<file path="src/rtl/freq_monitor.sv">
// freq_monitor
// Qualifies a stream of frequency measurements against an inclusive window
// and tracks lock status with hysteresis. It also detects a stale
// measurement source and records the frequency extremes it has seen.
//
// Ports
//   clk_i        : clock; every register is clocked on its rising edge
//   rst_n_i      : asynchronous active-low reset
//   freq_i       : measured frequency in Hz
//   freq_valid_i : single-cycle strobe qualifying freq_i
//   min_freq_i   : lower bound of the acceptance window (inclusive)
//   max_freq_i   : upper bound of the acceptance window (inclusive)
//   clear_i      : clears the sticky alarm and the recorded extremes
//   state_o      : IDLE=0, ACQ=1, LOCKED=2, LOST=3
//   locked_o     : high exactly while state_o is LOCKED
//   alarm_o      : sticky loss-of-lock flag
//   stale_o      : high while the timeout counter is saturated
//   freq_min_o   : smallest sample since the last reset or clear
//   freq_max_o   : largest sample since the last reset or clear
module freq_monitor #(
  parameter int LOCK_CNT   = 3,
  parameter int UNLOCK_CNT = 2,
  parameter int TIMEOUT    = 150_000_000
) (
  input  logic        clk_i,
  input  logic        rst_n_i,
  input  logic [31:0] freq_i,
  input  logic        freq_valid_i,
  input  logic [31:0] min_freq_i,
  input  logic [31:0] max_freq_i,
  input  logic        clear_i,
  output logic [1:0]  state_o,
  output logic        locked_o,
  output logic        alarm_o,
  output logic        stale_o,
  output logic [31:0] freq_min_o,
  output logic [31:0] freq_max_o
);

  localparam int              TW     = $clog2(TIMEOUT + 1);
  localparam logic [TW-1:0]   TO_MAX = TW'(TIMEOUT);
  localparam logic [8:0]      LOCK_N   = 9'(LOCK_CNT);
  localparam logic [8:0]      UNLOCK_N = 9'(UNLOCK_CNT);

  typedef enum logic [1:0] {
    IDLE   = 2'd0,
    ACQ    = 2'd1,
    LOCKED = 2'd2,
    LOST   = 2'd3
  } state_t;

  state_t          state, state_next;
  logic [7:0]      good_cnt, good_next;
  logic [7:0]      bad_cnt, bad_next;
  logic [TW-1:0]   to_cnt, to_next;
  logic            alarm, alarm_next;
  logic            locked, stale;
  logic [31:0]     fmin, fmin_next, fmax, fmax_next;
  logic            in_range;
  logic            timeout_hit;
  logic            alarm_set;

  // An inverted window (min > max) can never satisfy both bounds, so it
  // naturally rejects every sample.
  assign in_range = (freq_i >= min_freq_i) && (freq_i <= max_freq_i);

  // The timeout only acts on the cycle the counter first reaches TIMEOUT,
  // so a LOCKED->LOST transition is not immediately followed by LOST->IDLE
  // while the counter sits saturated.
  assign timeout_hit = !freq_valid_i && (to_cnt == TO_MAX - TW'(1));

  // Next-state, counter, alarm and extreme-tracking logic.
  always_comb begin
    state_next = state;
    good_next  = good_cnt;
    bad_next   = bad_cnt;
    alarm_set  = 1'b0;
    to_next    = to_cnt;
    fmin_next  = fmin;
    fmax_next  = fmax;

    if (freq_valid_i)
      to_next = '0;
    else if (to_cnt != TO_MAX)
      to_next = to_cnt + TW'(1);

    if (freq_valid_i) begin
      unique case (state)
        IDLE, LOST: begin
          if (in_range) begin
            // First good sample: with LOCK_CNT==1 it already completes lock.
            bad_next = '0;
            if (LOCK_N <= 9'd1) begin
              state_next = LOCKED;
              good_next  = '0;
            end else begin
              state_next = ACQ;
              good_next  = 8'd1;
            end
          end else if (state == IDLE) begin
            state_next = ACQ;
            good_next  = '0;
            bad_next   = '0;
          end
        end
        ACQ: begin
          if (in_range) begin
            if (({1'b0, good_cnt} + 9'd1) >= LOCK_N) begin
              state_next = LOCKED;
              good_next  = '0;
              bad_next   = '0;
            end else begin
              good_next = good_cnt + 8'd1;
            end
          end else begin
            good_next = '0;
          end
        end
        LOCKED: begin
          if (!in_range) begin
            if (({1'b0, bad_cnt} + 9'd1) >= UNLOCK_N) begin
              state_next = LOST;
              good_next  = '0;
              bad_next   = '0;
              alarm_set  = 1'b1;
            end else begin
              bad_next = bad_cnt + 8'd1;
            end
          end else begin
            bad_next = '0;
          end
        end
        default: state_next = IDLE;
      endcase
    end else if (timeout_hit) begin
      unique case (state)
        LOCKED: begin
          state_next = LOST;
          good_next  = '0;
          bad_next   = '0;
          alarm_set  = 1'b1;
        end
        ACQ, LOST: begin
          state_next = IDLE;
          good_next  = '0;
          bad_next   = '0;
        end
        default: ;
      endcase
    end

    // A set event overrides a simultaneous clear.
    alarm_next = alarm;
    if (alarm_set)
      alarm_next = 1'b1;
    else if (clear_i)
      alarm_next = 1'b0;

    // Clearing together with a sample restarts both extremes at that sample.
    if (clear_i && freq_valid_i) begin
      fmin_next = freq_i;
      fmax_next = freq_i;
    end else if (clear_i) begin
      fmin_next = 32'hFFFF_FFFF;
      fmax_next = 32'h0;
    end else if (freq_valid_i) begin
      fmin_next = (freq_i < fmin) ? freq_i : fmin;
      fmax_next = (freq_i > fmax) ? freq_i : fmax;
    end
  end

  // State and datapath registers; locked/stale are registered copies of
  // the next-state decode so every output comes straight from a flop.
  always_ff @(posedge clk_i or negedge rst_n_i) begin
    if (!rst_n_i) begin
      state    <= IDLE;
      good_cnt <= '0;
      bad_cnt  <= '0;
      to_cnt   <= '0;
      alarm    <= 1'b0;
      locked   <= 1'b0;
      stale    <= 1'b0;
      fmin     <= 32'hFFFF_FFFF;
      fmax     <= 32'h0;
    end else begin
      state    <= state_next;
      good_cnt <= good_next;
      bad_cnt  <= bad_next;
      to_cnt   <= to_next;
      alarm    <= alarm_next;
      locked   <= (state_next == LOCKED);
      stale    <= (to_next == TO_MAX);
      fmin     <= fmin_next;
      fmax     <= fmax_next;
    end
  end

  assign state_o    = state;
  assign locked_o   = locked;
  assign alarm_o    = alarm;
  assign stale_o    = stale;
  assign freq_min_o = fmin;
  assign freq_max_o = fmax;

endmodule

</file>
<file path="config.mk">
export PLATFORM = asap7
export DESIGN_NAME = freq_monitor
export DESIGN_NICKNAME = d
export VERILOG_FILES = /design/src/rtl/freq_monitor.sv
export SDC_FILE = /design/constraint.sdc
export NUM_CORES = 1
export LEC_CHECK = 0
export BUFFER_PORTS_ARGS = -buffer_cell BUFx2_ASAP7_75t_R
export CAP_MARGIN = 20
export CORE_UTILIZATION = 52
export CORNER = TC
export CTS_CLUSTER_SIZE = 14
export DETAILED_ROUTE_END_ITERATION = 8
export PLACE_DENSITY = 0.76
export SLEW_MARGIN = 15
export SYNTH_ARGS = -nofsm -noshare
export SYNTH_HDL_FRONTEND = slang
export SYNTH_SLANG_ARGS = --single-unit
</file>
<file path="constraint.sdc">
# times in ps, capacitances in fF
create_clock -name clk_i -period 494 [get_ports clk_i]
set_input_delay 49.4 -clock clk_i [delete_from_list [all_inputs] [get_ports clk_i]]
set_output_delay 49.4 -clock clk_i [all_outputs]
set_load 10 [all_outputs]
</file>
* Word-level counts from Yosys, hierarchy flattened *
Cells that the tools add are included.

storage, ports and cells
  register bits after elaboration = 113
  input port bits = 100
  output and inout bits = 69
  logic and storage cells = 95

operators by class
  multiplexer cells = 45
  equality and inequality tests = 12
  add/sub/neg operators = 5
  magnitude comparators = 6
  reduce and logical (&&, ||, !) cells = 18

operator list
  kind                                                                                 count
  32-bit two-way mux                                                                   8
  8-bit two-way mux                                                                    15
  28-bit equality test, second input constant                                          2
  28-bit two-way mux                                                                   2
  8-bit case mux with 3 select lines                                                   2
  32-bit greater-or-equal comparator                                                   1
  32-bit greater-than comparator                                                       1
  32-bit <= comparator                                                                 1
  32-bit less-than comparator                                                          1
  28-bit by 1-bit adder with 28-bit output, second input constant                      1
  28-bit != test, second input constant                                                1
  8-bit by 1-bit adder with 9-bit output, second input constant                        2
  9-bit by 2-bit greater-or-equal comparator with 1-bit output, second input constant  2
  8-bit by 1-bit adder with 8-bit output, second input constant                        2
  2-bit two-way mux                                                                    8
  3-bit != test, second input constant                                                 4
  5-bit AND reduction                                                                  2
  3-bit nonzero test                                                                   3
  1-bit two-way mux                                                                    8
  2-bit equality test, second input constant                                           3
  2-bit case mux with 3 select lines                                                   1
  2-bit nonzero test                                                                   3
  4-bit != test, second input constant                                                 1
  2-bit case mux with 2 select lines                                                   1
  7 further kinds                                                                      11

* Depth between registers and ports, before layout *
Gate-level depths: netlist of the first run.

  depth in word-level cells = 7
  mapped depth = 11
  gate-level depth less buffers = 9

* Worst setup path after synthesis of the first run *
OpenSTA, ideal clock, no wires.

  kind = reg-to-reg
  start point = register to_cnt[1]
  end point = register stale (netlist: stale_o)
  clock period less this slack = 485.8 ps
  path buffers = 1
  arrival time = 466.0 ps
  stages on the path, launching flop included = 11
  path slack = 8.2 ps
  cell sequence = DFFASRHQNx1 > OR5x1 > OR4x1 > OR5x1 > BUFx3 > OR3x1 > OR3x1 > OAI21x1 > AND4x1 > AND5x1 > OA211x2

between the ends
  longest elaborated chain between the ends = 4
  elaborated cells on any way between the ends = 5
  classes of those cells = add/sub (1); eq/ne (2); mux (2)

ends and longest elaborated chain
  item                                                                               RTL line  text
  from (decl)                                                                        55        logic [TW-1:0] to_cnt, to_next;
  from (signal assigned)                                                             189       to_cnt <= to_next;
  28-bit by 1-bit adder with 28-bit output / 28-bit != test (equally long branches)  85, 84
  28-bit two-way mux *                                                               84        else if (to_cnt != TO_MAX)
  28-bit two-way mux *                                                               82        if (freq_valid_i)
  28-bit equality test *                                                             192       stale <= (to_next == TO_MAX);
  to (signal assigned)                                                               192
  to (decl)                                                                          57        logic locked, stale;

Mark *: on every way between the ends. The rest lies on a longest branch, timed or not.
A chain may end at the register's enable or synchronous reset.

* Worst setup path after layout of the first run *
  start point = register to_cnt[3]
  end point = register stale (netlist: stale_o)

Same word-level chain as after synthesis.

==> results.yml, run 1 <==
critical_path:
  cp_cell_sequence: "OR5x1 -> OR4x1 -> OR5x1 -> OR3x1 -> OR3x1 -> OAI21x1 -> AND4x1 -> AND5x1 -> OA211x2"
  timing_worst_setup_path_type: "reg2reg"
  cp_data_required_time_ps: 545
  critical_path_peak_fanout: 7
  setup_crit_end_kind: "flip-flop"
  critPathMaxStageDelay_ps: 78
  timing.critical_path.max_delay_family: "simple AND/OR/NAND/NOR gates"
  critical_path.startpoint_type: "flip-flop"
  critPathArrivalTime_ps: 524
  worstPathBufferInverterCount: 0
  timing.reg2reg.setup_slack_ps: 21
  highest_delay_cell_along_the_critical_path: "DFFASRHQNx1"
cts:
  ctsHoldBuffers: 0
  cts_sinks: 100
  cts_buffers: 9
  cts_resized: 0
  worstSkewPairLatency_ps: 68
  tritoncts: "done"
  post_cts_setup_buffers: 0
  path_clk_slew_ps: 32
  clockBufferDepth: 2
  cts-htree-levels: 3
  root_buffer: "BUFx4"
sta:
  finalCriticalPeriod_ps: 473
  final_hold_viol_count: 0
  fmax_mhz: 2110
  setup_ws_ps: 21.0
  tightest_slew_ps: 212
  finalSetupTns_ps: 0
  timing.final.max_slew_violations: 0
  rsz_0062_raised_after_global_routing: "false"
  timing.clock.skew_ps: 5.53
  final_min_period_over_clock_period: 0.957
  setup_viol_count_final: 0
  relSlewSlack: 0.338
synthesis:
  synth_most_common_cell: "INVx1"
  syn_area_per_cell_um2: 0.130
  mappedNetlistArea_um2: 118
  synthesis.yosys.warnings: 1
  yosys-top-cells-area: "DFFASRHQNx1, XOR2x2, OR3x1, INVx1, OA21x2"
  synth_cells: 910
  synth-seq-cells: 100
  synth_sequential_area_ratio: 0.321
  synth_top_cell_by_area: "DFFASRHQNx1"
  post_synth_num_cell_types: 39
  ys_async_sr_fraction: 1.00
  post-synth-top-area-fraction: 0.321
  synth_common_cells: "INVx1, DFFASRHQNx1, OR3x1, BUFx2, OA21x2"
  ys_dominant_reg_cell: "DFFASRHQNx1"
floorplanning:
  floorplan.die_area_um2: 292
  initial_core_util: 0.530
  io_pins: 169
  floorplan_die_width_um: 17.1
  std_cell_rows: 55
  floorplan.die.height_um: 17.1
  floorplan.core_area_um2: 223
drt:
  avgRoutedWirePerCell_um: 2.19
  routed-via-count: 9617
  detail_route.first_pass.iterations: 4
  drt_wl_total_um: 2770
  drt_iter0_drc: 266
  postRouteAntennaNets: 0
  route.detailed.drc: 0
  route.detailed.vias_per_inst: 7.60
min_path:
  hold_class: "in2async"
place:
  place_worst_setup_slack_ps: 29.8
  place_hpwl_um: 2150
  routabilityCongestion: 0.575
  port_buffers: 168
final_layout:
  layout-area-overhead-vs-synth_pct: 16.0
  final_nets: 1250
  final_cell_utilization_of_the_core: 0.615
  n_antenna_cell: 0
  multiInputGateArea_um2: 69.5
  sequential_cell_area_um2: 37.9
  post_route_cells_drive_above_1_share: 0.404
  layout.filler_cells: 1273
global_routing:
  number_of_global_route_vias_before_repair: 8777
  grt_first_pass_wirelength_um: 4320
  grtUsageTotal: 0.115
  grt_overflow: 0
  grt_max_degree: 59
pwr:
  vdd_drop_max_mv: 1.78
  fin_total_pwr_uw: 749
  p_leak_uw: 0.0943
  power_density_nw_per_um2: 5460
flow_run:
  drv.max_cap_violation_count: 0
status:
  result_of_the_run: "completed"
## layer usage
layer | vias to the layer above | wire length (um) | track usage
M3 | 655 | 1350 | 0.231
M5 | 0 | 100 | 0.0317
M7 | - | 0 | 0
M1 | 3568 | - | -
M2 | 5291 | 977 | 0.269
M6 | 0 | 0 | 0
M4 | 103 | 338 | 0.0333
## registers in the layout, summed over array words and instances (netlist names)
| signal | cells |
|---|---|
| freq_max_o | 32 |
| to_cnt | 28 |
| bad_cnt | 1 |
| freq_min_o | 32 |
| state_o | 2 |
| alarm_o | 1 |
| locked_o | 1 |
| stale_o | 1 |
| good_cnt | 2 |
## worst paths after layout
kind,start,endpoint,cells after the start
min reg2reg,freq_max_o[24]$_DFFE_PN0P_,freq_max_o[24]$_DFFE_PN0P_,1
min in group clk_i,freq_i[16],freq_min_o[16]$_DFFE_PN1P_,3
max reg2reg,to_cnt[3]$_DFF_PN0_,stale_o$_DFF_PN0_,9
max in group asynchronous,rst_n_i,freq_min_o[6]$_DFFE_PN1P_,3
max,to_cnt[3]$_DFF_PN0_,stale_o$_DFF_PN0_,9
min,rst_n_i,freq_max_o[23]$_DFFE_PN0P_,2
## cell usage in the layout, fill, tap and decap left out, types with 11 or more instances in the layout
cell type / count
NOR2x1: 11
BUFx3: 18
OR2x2: 20
AND4x1: 17
AND2x2: 26
BUFx2: 169
AND5x1: 14
TIEHIx1: 100
OA21x2: 54
DFFASRHQNx1: 100
INVx1: 148
OAI21x1: 36
OR3x1: 75
NAND2x1: 26
XNOR2x2: 27
AO21x1: 47
AO22x1: 12
AND3x1: 30
OR4x1: 12
AO221x1: 15
XOR2x2: 52
OA211x2: 44
MAJx2: 19
AOI22x1: 16
## where the power goes
| part | internal, uW | total (uW) | leakage, uW | switching [uW] |
|---|---|---|---|---|
| registers | 211 | 243 | 0.0167 | 32.0 |
| clock network | 47.0 | 132 | 0.00189 | 84.8 |
| logic | 152 | 373 | 0.0757 | 221 |
## layout make-up
| type | instances | share of cell area |
|---|---|---|
| multi-input cells | 604 | 0.507 |
| flip-flops and latches | 100 | 0.276 |
| repair buffers | 187 | 0.102 |
| inverters | 148 | 0.0472 |
| tie cells | 100 | 0.0319 |
| well taps | 110 | 0.0234 |
| clock buffers | 11 | 0.00851 |
| clock inverters | 5 | 0.00319 |
## metrics by stage
stage / hold slack [ps] / instance area [um^2] / cells
after global placement: 61.7 / 135 / 1248
after global routing: 17.0 / 137 / 1265
final: 15.1 / 137 / 1265
after CTS: 2.73 / 137 / 1264
after floorplan: 22.7 / 123 / 1009
after detailed placement: 63.6 / 135 / 1248
## cell families after synthesis
group | share of synthesized area
buffers and inverters | 0.0907
AO/OA/AOI/OAI | 0.274
adder cells (fa/ha/maj) | 0.0211
other | 0.000370
flip-flops | 0.321
AND/OR/NAND/NOR | 0.186
XOR/XNOR | 0.107
## worst register-to-register path, stage by stage (launching register included)
cell and delay (ps):
DFFASRHQNx1 78, OR5x1 55, OR4x1 44, OR5x1 70
OR3x1 49, OR3x1 43, OAI21x1 19, AND4x1 33
AND5x1 40, OA211x2 27
No activity file was read; power rests on OpenSTA's default activity.
==> run 2, diff against run 1 <==
--- a/config.mk
+++ b/config.mk
@@ -11,2 +11,3 @@
 export CORNER = TC
+export CTS_CLUSTER_DIAMETER = 30
 export CTS_CLUSTER_SIZE = 14
==> constraint.sdc (replaced) <==
# times in ps, capacitances in fF
create_clock -name clk_i -period 494 [get_ports clk_i]
set_input_delay 74.1 -clock clk_i [delete_from_list [all_inputs] [get_ports clk_i]]
set_output_delay 74.1 -clock clk_i [all_outputs]
set_load 10 [all_outputs]
==> results.yml, run 2 (same netlist as run 1, synthesis figures left out) <==
floorplanning:
  std_cell_rows: 55
  floorplan.die_area_um2: 292
  initial_core_util: 0.530
  floorplan_die_width_um: 17.1
  io_pins: 169
  floorplan.die.height_um: 17.1
  floorplan.core_area_um2: 223
global_routing:
  number_of_global_route_vias_before_repair: 8674
  grtUsageTotal: 0.116
  grt_max_degree: 53
  grt_first_pass_wirelength_um: 4350
  grt_overflow: 0
cts:
  tritoncts: "done"
  cts_buffers: 9
  path_clk_slew_ps: 28
  worstSkewPairLatency_ps: 68
  clockBufferDepth: 2
  root_buffer: "BUFx4"
  cts_sinks: 100
  ctsHoldBuffers: 0
  cts-htree-levels: 3
  post_cts_setup_buffers: 0
  cts_resized: 0
drt:
  route.detailed.drc: 0
  postRouteAntennaNets: 0
  detail_route.first_pass.iterations: 4
  drt_iter0_drc: 344
  drt_wl_total_um: 2780
  route.detailed.vias_per_inst: 7.57
  avgRoutedWirePerCell_um: 2.20
  routed-via-count: 9582
pwr:
  p_leak_uw: 0.0948
  power_density_nw_per_um2: 5460
  vdd_drop_max_mv: 1.71
critical_path:
  critical_path.startpoint_type: "flip-flop"
  cp_cell_sequence: "OR5x1 -> OR4x1 -> OR5x1 -> BUFx3 -> OR4x1 -> OR3x1 -> INVx1 -> OR3x1 -> AND5x1 -> OA211x2"
  cp_data_required_time_ps: 544
  setup_crit_end_kind: "flip-flop"
  r2r_cells: 10
  highest_delay_cell_along_the_critical_path: "DFFASRHQNx1"
  timing.reg2reg.setup_slack_ps: 27
  critPathMaxStageDelay_ps: 77
  timing_worst_setup_path_type: "reg2reg"
  timing.rr.start: "to_cnt[3]$_DFF_PN0_"
  critical_path_peak_fanout: 6
  r2r-end: "stale_o$_DFF_PN0_"
  timing.critical_path.max_delay_family: "simple AND/OR/NAND/NOR gates"
  critPathArrivalTime_ps: 517
  worstPathBufferInverterCount: 2
place:
  port_buffers: 168
  place_hpwl_um: 2170
  dpl-instance-area_um2: 136
  routabilityCongestion: 0.586
sta:
  fmax_mhz: 2140
  rsz_0062_raised_after_global_routing: "false"
  relSlewSlack: 0.391
  setup_viol_count_final: 0
  final_min_period_over_clock_period: 0.945
  timing.clock.skew_ps: 5.82
  finalSetupTns_ps: 0
  tightest_slew_ps: 195
  final_hold_viol_count: 0
  timing.final.max_slew_violations: 0
  finalCriticalPeriod_ps: 467
final_layout:
  final_nets: 1252
  sequential_cell_area_um2: 37.9
  layout.cells.most_common_list: "BUFx2, INVx1, DFFASRHQNx1, TIEHIx1, OR3x1"
  n_antenna_cell: 0
  final_area_um2: 137
  layout.filler_cells: 1250
  post_route_cells_drive_above_1_share: 0.405
  layout-area-overhead-vs-synth_pct: 16.2
  leading_cell_type_in_the_layout_fill_and_taps_excluded: "BUFx2"
  multiInputGateArea_um2: 69.5
flow_run:
  drv.max_cap_violation_count: 0
status:
  result_of_the_run: "completed"
min_path:
  hold_class: "in2async"
[run 2: cell types whose count changed in the layout (fill, tap and decap cells not counted), sizes merged]
cell | previous run | this run
INV | 153 | 151
BUF | 198 | 201
[run 2: layer usage]
layer | track usage | routed length (um)
M4 | 0.0353 | 363
M5 | 0.0326 | 102
M6 | 0 | 0
M3 | 0.228 | 1320
M7 | 0 | 0
M2 | 0.276 | 992
[run 2: cell type report]
type | instances | area share
multi-input cells | 604 | 0.506
clock buffers | 12 | 0.00977
flip-flops and latches | 100 | 0.276
repair buffers | 189 | 0.104
inverters | 148 | 0.0471
clock inverters | 3 | 0.00191
well taps | 110 | 0.0234
tie cells | 100 | 0.0318
[run 2: metrics by stage]
stage | power [uW] | utilization | cells | hold slack (ps) | setup slack [ps]
detailed placement | 622 | 0.609 | 1251 | 62.1 | 27.7
CTS | 750 | 0.616 | 1266 | 14.9 | 29.0
finish | 750 | 0.616 | 1266 | 10.9 | 27.2
global route | 774 | 0.616 | 1266 | 9.16 | 15.2
floorplan | 547 | - | 1009 | 47.4 | 8.18
global placement | 621 | 0.609 | 1251 | 62.5 | 34.5
[run 2: worst max-delay path by stage]
stage / slack [ps] / endpoint / cells after the start / startpoint
2_1_floorplan: 8 / stale_o$_DFF_PN0_ / 10 / to_cnt[1]$_DFF_PN0_
3_3_place_gp: 34 / freq_max_o[10]$_DFFE_PN0P_ / 11 / freq_i[23]
3_5_place_dp: 28 / freq_max_o[10]$_DFFE_PN0P_ / 11 / freq_i[23]
4_1_cts: 29 / stale_o$_DFF_PN0_ / 10 / to_cnt[3]$_DFF_PN0_
5_1_grt: 15 / stale_o$_DFF_PN0_ / 10 / to_cnt[3]$_DFF_PN0_
6_report: 27 / stale_o$_DFF_PN0_ / 10 / to_cnt[3]$_DFF_PN0_
[run 2: worst reg2reg max path, stage delays in order (launching register included)]
cell         delay [ps]
DFFASRHQNx1          77
OR5x1                55
OR4x1                53
OR5x1                56
BUFx3                27
OR4x1                42
OR3x1                42
INVx1                13
OR3x1                20
AND5x1               37
OA211x2              27
[run 2: power by group]
group	switching (uW)	internal (uW)	leakage, uW
sequential	32.3	212	0.0167
combinational	221	153	0.0762
clock	80.5	51.6	0.00193
total	334	416	0.0948
